**config.mk**
```make
export PLATFORM = ihp-sg13g2
export DESIGN_NAME = lcd_message_sequencer_flat
export DESIGN_NICKNAME = d
export VERILOG_FILES = /design/src/rtl/lcd_message_sequencer_if.sv /design/src/rtl/lcd_message_sequencer.sv /design/src/flat_wrapper.sv
export SDC_FILE = /design/constraint.sdc
export NUM_CORES = 1
export LEC_CHECK = 0
export BUFFER_PORTS_ARGS = -buffer_cell sg13g2_buf_2
export CAP_MARGIN = 25
export CORE_MARGIN = 20
export CORE_UTILIZATION = 60
export CTS_BUF_LIST = sg13g2_buf_8
export DETAILED_ROUTE_END_ITERATION = 12
export GPL_TIMING_DRIVEN = 0
export PLACE_DENSITY_LB_ADDON = 0.08
export SYNTH_ARGS = -nofsm -noshare
export SYNTH_HDL_FRONTEND = slang
export SYNTH_SLANG_ARGS = --single-unit
```
**constraint.sdc**
```tcl
create_clock -name clk -period 3 [get_ports clk]
set_input_delay 0.45 -clock clk [delete_from_list [all_inputs] [get_ports clk]]
set_output_delay 0.45 -clock clk [all_outputs]
set_load 0.01 [all_outputs]
```
**src/rtl/lcd_message_sequencer_if.sv**
```systemverilog
// Host-side buffer/control signals and executor command pins of the LCD message sequencer.
// The slave modport is the sequencer's view; the master modport is the host/executor side.
interface lcd_message_sequencer_if;
    logic       wr_en;
    logic [4:0] wr_addr;
    logic [7:0] wr_data;
    logic       start;
    logic       busy;
    logic       done;
    logic       exe_rdy;
    logic       exe_enb;
    logic       exe_rst_n;
    logic [3:0] exe_op;
    logic [7:0] exe_data;

    modport master (
        output wr_en, wr_addr, wr_data, start, exe_rdy,
        input  busy, done, exe_enb, exe_rst_n, exe_op, exe_data
    );

    modport slave (
        input  wr_en, wr_addr, wr_data, start, exe_rdy,
        output busy, done, exe_enb, exe_rst_n, exe_op, exe_data
    );
endinterface

```
**src/rtl/lcd_message_sequencer.sv**
```systemverilog
// Streams a 32-character, two-line message to the LCD executor, one command per RDY pulse,
// and re-initialises the executor after every reset of this block.
module lcd_message_sequencer #(
    parameter bit WAIT_2S = 1'b0
) (
    input  logic                    clk,
    input  logic                    rst,
    lcd_message_sequencer_if.slave  bus
);
    typedef enum logic [1:0] {S_INIT, S_IDLE, S_ISSUE, S_DRAIN} state_e;

    localparam logic [5:0] LAST    = WAIT_2S ? 6'd35 : 6'd34;
    localparam logic [3:0] OP_NONE = 4'd15;

    state_e     state_q, state_d;
    logic [5:0] k_q, k_d;
    logic [3:0] op_q, op_d;
    logic [7:0] data_q, data_d;
    logic       rst_n_q, rst_n_d;
    logic       done_q, done_d;
    logic       enb_q, enb_d;
    logic [7:0] cur_data;
    logic [7:0] msg_q [32];

    // Op of command k; only evaluated for k <= LAST, so k35 is the 2 s wait.
    function automatic logic [3:0] op_of(input logic [5:0] k);
        if (k == 6'd0)                    return 4'd0;
        else if (k == 6'd1 || k == 6'd18) return 4'd3;
        else if (k <= 6'd34)              return 4'd1;
        else                              return 4'd4;
    endfunction

    // Message buffer is never reset so a mid-sequence reset keeps the text.
    always_ff @(posedge clk) begin
        if (bus.wr_en) msg_q[bus.wr_addr] <= bus.wr_data;
    end

    always_comb begin
        cur_data = 8'h00;
        if (k_q >= 6'd2 && k_q <= 6'd17)       cur_data = msg_q[5'(k_q - 6'd2)];
        else if (k_q == 6'd18)                 cur_data = 8'h40;
        else if (k_q >= 6'd19 && k_q <= 6'd34) cur_data = msg_q[5'(k_q - 6'd3)];
    end

    always_comb begin
        state_d = state_q;
        k_d     = k_q;
        op_d    = op_q;
        data_d  = data_q;
        rst_n_d = rst_n_q;
        done_d  = 1'b0;
        enb_d   = 1'b1;
        case (state_q)
            S_INIT: if (bus.exe_rdy) begin
                rst_n_d = 1'b1;
                state_d = S_IDLE;
            end
            // An RDY edge here accepts OP_NONE; START still wins and k0 shows next cycle.
            S_IDLE: if (bus.start) begin
                k_d     = 6'd0;
                op_d    = op_of(6'd0);
                state_d = S_ISSUE;
            end
            S_ISSUE: if (bus.exe_rdy) begin
                data_d = cur_data;
                k_d    = k_q + 6'd1;
                if (k_q == LAST) begin
                    op_d    = OP_NONE;
                    state_d = S_DRAIN;
                end else begin
                    op_d = op_of(k_q + 6'd1);
                end
            end
            S_DRAIN: if (bus.exe_rdy) begin
                state_d = S_IDLE;
                done_d  = 1'b1;
            end
            default: state_d = S_INIT;
        endcase
    end

    always_ff @(posedge clk) begin
        if (rst) begin
            state_q <= S_INIT;
            k_q     <= 6'd0;
            op_q    <= OP_NONE;
            data_q  <= 8'h00;
            rst_n_q <= 1'b0;
            done_q  <= 1'b0;
            enb_q   <= 1'b0;
        end else begin
            state_q <= state_d;
            k_q     <= k_d;
            op_q    <= op_d;
            data_q  <= data_d;
            rst_n_q <= rst_n_d;
            done_q  <= done_d;
            enb_q   <= enb_d;
        end
    end

    assign bus.busy      = (state_q != S_IDLE);
    assign bus.done      = done_q;
    assign bus.exe_enb   = enb_q;
    assign bus.exe_rst_n = rst_n_q;
    assign bus.exe_op    = op_q;
    assign bus.exe_data  = data_q;
endmodule

```
**src/flat_wrapper.sv**
```systemverilog
// flat-port wrapper written by rule: the top's interface ports become plain ports
module lcd_message_sequencer_flat 
#(
    parameter bit WAIT_2S = 1'b0
)
  (clk, rst, bus_wr_en, bus_wr_addr, bus_wr_data, bus_start, bus_exe_rdy, bus_busy, bus_done, bus_exe_enb, bus_exe_rst_n, bus_exe_op, bus_exe_data);
  lcd_message_sequencer_if bus_i ();
  input  logic clk;
  input  logic rst;
  input wire logic [$bits(bus_i.wr_en)-1:0] bus_wr_en;
  input wire logic [$bits(bus_i.wr_addr)-1:0] bus_wr_addr;
  input wire logic [$bits(bus_i.wr_data)-1:0] bus_wr_data;
  input wire logic [$bits(bus_i.start)-1:0] bus_start;
  input wire logic [$bits(bus_i.exe_rdy)-1:0] bus_exe_rdy;
  output wire logic [$bits(bus_i.busy)-1:0] bus_busy;
  output wire logic [$bits(bus_i.done)-1:0] bus_done;
  output wire logic [$bits(bus_i.exe_enb)-1:0] bus_exe_enb;
  output wire logic [$bits(bus_i.exe_rst_n)-1:0] bus_exe_rst_n;
  output wire logic [$bits(bus_i.exe_op)-1:0] bus_exe_op;
  output wire logic [$bits(bus_i.exe_data)-1:0] bus_exe_data;
  assign bus_i.wr_en = bus_wr_en;
  assign bus_i.wr_addr = bus_wr_addr;
  assign bus_i.wr_data = bus_wr_data;
  assign bus_i.start = bus_start;
  assign bus_i.exe_rdy = bus_exe_rdy;
  assign bus_busy = bus_i.busy;
  assign bus_done = bus_i.done;
  assign bus_exe_enb = bus_i.exe_enb;
  assign bus_exe_rst_n = bus_i.exe_rst_n;
  assign bus_exe_op = bus_i.exe_op;
  assign bus_exe_data = bus_i.exe_data;
  lcd_message_sequencer #(.WAIT_2S(WAIT_2S)) u_core (.clk(clk), .rst(rst), .bus(bus_i));
endmodule
```
==> metrics.cfg <==
[placement]
post-place-ws_ns = 0.3849
post-dp-hpwl_mm = 41.14
postPlaceCellArea_mm2 = 0.02749
place.gp.congestion = 0.4925
port-buffer-count = 22
place_inst = 1402

[yosys]
syn_area_per_cell_um2 = 23.90
synth_compound_area_share_pct = 4.671
synth_top_area_cell = dfrbpq_1
synthMuxAreaShare_pct = 28.14
yosys.area_share.simple_pct = 6.575
synth_top_area_share_pct = 55.10
synthTopCellsByArea = dfrbpq_1 55%, mux2_1 21%, mux4_1 7.4%, o21ai_1 1.8%, buf_2 1.7%
yosysMostFrequentCell = mux2_1
yosys_most_used_dff = dfrbpq_1
seq_area_frac_synth_pct = 55.10
ys_types = 42
synthCells = 1038
synth_comb_area_leader = multiplexers
synth-xor-area-share_pct = 0.2340
synthTopCellsByCount = 284 x mux2_1, 279 x dfrbpq_1, 50 x nor2_1
yosysWarnings = 1
syn_area_mm2 = 0.02481
ys_ff_latch = 279

[floorplan]
ios = 34
tapCellCount = 0
dieArea_mm2 = 0.05921
die_h_um = 243.3
row_count = 53
dieWidth_um = 243.3
start_util_pct = 60.99
fp.coreArea_mm2 = 0.04068

[global_routing]
grt_usage_pct = 12.08
grt_pass1_wl_mm = 78.19
grt-ovfl-total = 0
grt_pass1_vias = 9590
grt_max_degree = 9
antenna_found_initial = 0

[sta]
finalHoldViolCount = 0
fmax_ghz = 0.3828
max_slew.worst_pin.slew_ns = 0.5274
hold_ws_ns = 0.2876
slew_viol_final = 0
fin_crit_ns = 2.612
setup_viol = 0
tns_ns = 0
fin_ws_ns = 0.3878
skew_ns = 0.01282
slew_headroom_pct = 78.96
fanout_violations = 0
fin_crit_sh_pct = 87.07
rsz0062_at_grt = false

[power_and_ir_drop]
power.internal_mw = 7.604
power_mw = 9.119
swShare_pct = 16.61
seqPwrFrac_pct = 67.3
p_leak_nw = 933.9
power_density_mw_per_mm2 = 318.3
p_comb_share_pct = 9.0
ir_drop_mv = 2.170
clkPwrFrac_pct = 23.7
switchingPower_mw = 1.515

[setup_path]
worst_ep_required_time_ns = 3.17
r2r_end = u_core.bus.exe_data[7]
reg2reg_slack_ns = 0.39
critPathCaptureType = register
worstSetupPathType = reg2reg
worstPathArrival_ns = 2.78
slowest_delay_ns = 0.37
crit_start = u_core.k_q[1]
slowest_stage = buf_1
ff2ff_path_depth = 12
crit_path_cell_trace = buf_16, buf_8, buf_1, buf_8, buf_1, buf_4, buf_1, mux4_1, a21oi_1, nor3_1, a221oi_1, a21oi_1
r2r-start = u_core.k_q[1]
cp-start-kind = register
cp_max_fo = 8
path_common_cell = buf_1

[clocking]
cts_buffers = 44
postCtsSetupRepairBufs = 0
insertion_delay_ns = 0.30
postCtsHoldBufs = 0
clock_path_buffers = 3
cts.clk_slew.worst_paths_ns = 0.03
cts.repair.resized = 0
cts_tree = built
clock-root-buffer = buf_8
cts_sinks = 279
cts_htree_levels = 3

[layout]
final_util_pct = 70.44
fillers = 1761
final_cells = 1452
fin_nets = 1466
fin_area_mm2 = 0.02865
antennaDiodeCount = 0
drive_gt1_share_pct = 10.81
syn2layout_area_growth_pct = 15.49

[routing]
routed_wl_mm = 53.71
first_pass_iters = 6
ant_nets = 0
wire_per_inst_um = 36.99
via_per_inst = 6.369
drt_iter0_drc = 588
route.detailed.drc = 0
vias = 9248

[worst_hold_path]
hold_path_class = reg2reg
hold_depth = 2
min_to = u_core.bus.exe_rst_n
min_from = u_core.bus.exe_rst_n

[outcome]
status = completed

[run]
max_cap_violations = 0

## state kept, by name, summed over array words and instances, names as in the netlist
name and count:
u_core.bus.done 1, u_core.bus.exe_data 8, u_core.bus.exe_enb 1, u_core.bus.exe_op 4, u_core.bus.exe_rst_n 1, u_core.k_q 6
u_core.msg_q 256, u_core.state_q 2
## cell type report
type | instances | area (um2) | area share (%)
flip-flops and latches | 279 | 13670 | 47.70
multi-input cells | 631 | 9830 | 34.31
tie cells | 279 | 2025 | 7.067
plain buffers | 114 | 1228 | 4.287
clock buffers | 49 | 1156 | 4.034
repair buffers | 86 | 664.1 | 2.318
inverters | 13 | 74.39 | 0.2596
clock inverters | 1 | 5.443 | 0.01900
## layer usage
layer   GRT usage [%]  wire length (um)  vias up
Metal1              -                 -     4566
Metal2          28.99             26010     4350
Metal5              0                33        -
Metal4         0.2681              2623        6
Metal3          20.00             25040      326
## power groups by stage
stage               registers [mW]  logic [mW]  clock network [mW]
floorplan                     6.08       0.641                   0
global placement              6.16       0.770                   0
detailed placement            6.18       0.805                   0
CTS                           6.13       0.814                2.15
global route                  6.18       0.893                2.29
finish                        6.14       0.820                2.16
## how the worst max path moves through the flow
stage,endpoint,depth (start not counted)
after floorplan,u_core.msg_q[0][0],6
after global placement,u_core.msg_q[1][4],6
after detailed placement,u_core.bus.exe_data[0],11
after CTS,u_core.bus.exe_data[0],11
after global routing,u_core.bus.exe_data[3],12
final,u_core.bus.exe_data[7],12
## layout by cell type (no fill, tap or decap), types with 8 or more instances in the layout
master	count
a21oi_1	30
a221oi_1	11
a22oi_1	15
and2_1	9
buf_1	108
buf_2	69
buf_4	9
buf_8	62
dfrbpq_1	279
inv_1	12
mux2_1	284
mux4_1	48
nand2_1	30
nand2b_1	8
nand3_1	16
nor2_1	50
nor2b_1	10
nor3_1	10
nor4_1	13
o21ai_1	49
tiehi	279
## worst max-delay path, delay by kind of cell, from the launching register on
family / cells / cell delay, ns
buffers and inverters: 7 / 1.62
AOI/OAI and AO/OA: 3 / 0.32
muxes: 1 / 0.26
DFF: 1 / 0.21
and+or+nand+nor: 1 / 0.07
## kinds of logic (layout without fill, tap and decap cells)
| group | count (synthesis) | in the layout |
|---|---|---|
| AO/OA/AOI/OAI | 114 | 114 |
| XOR/XNOR | 4 | 4 |
| buffers and inverters | 127 | 263 |
| flip-flops | 279 | 279 |
| multiplexers | 332 | 332 |
| other | 1 | 279 |
| AND/OR/NAND/NOR | 181 | 181 |
No activity file was read; power rests on OpenSTA's default activity.
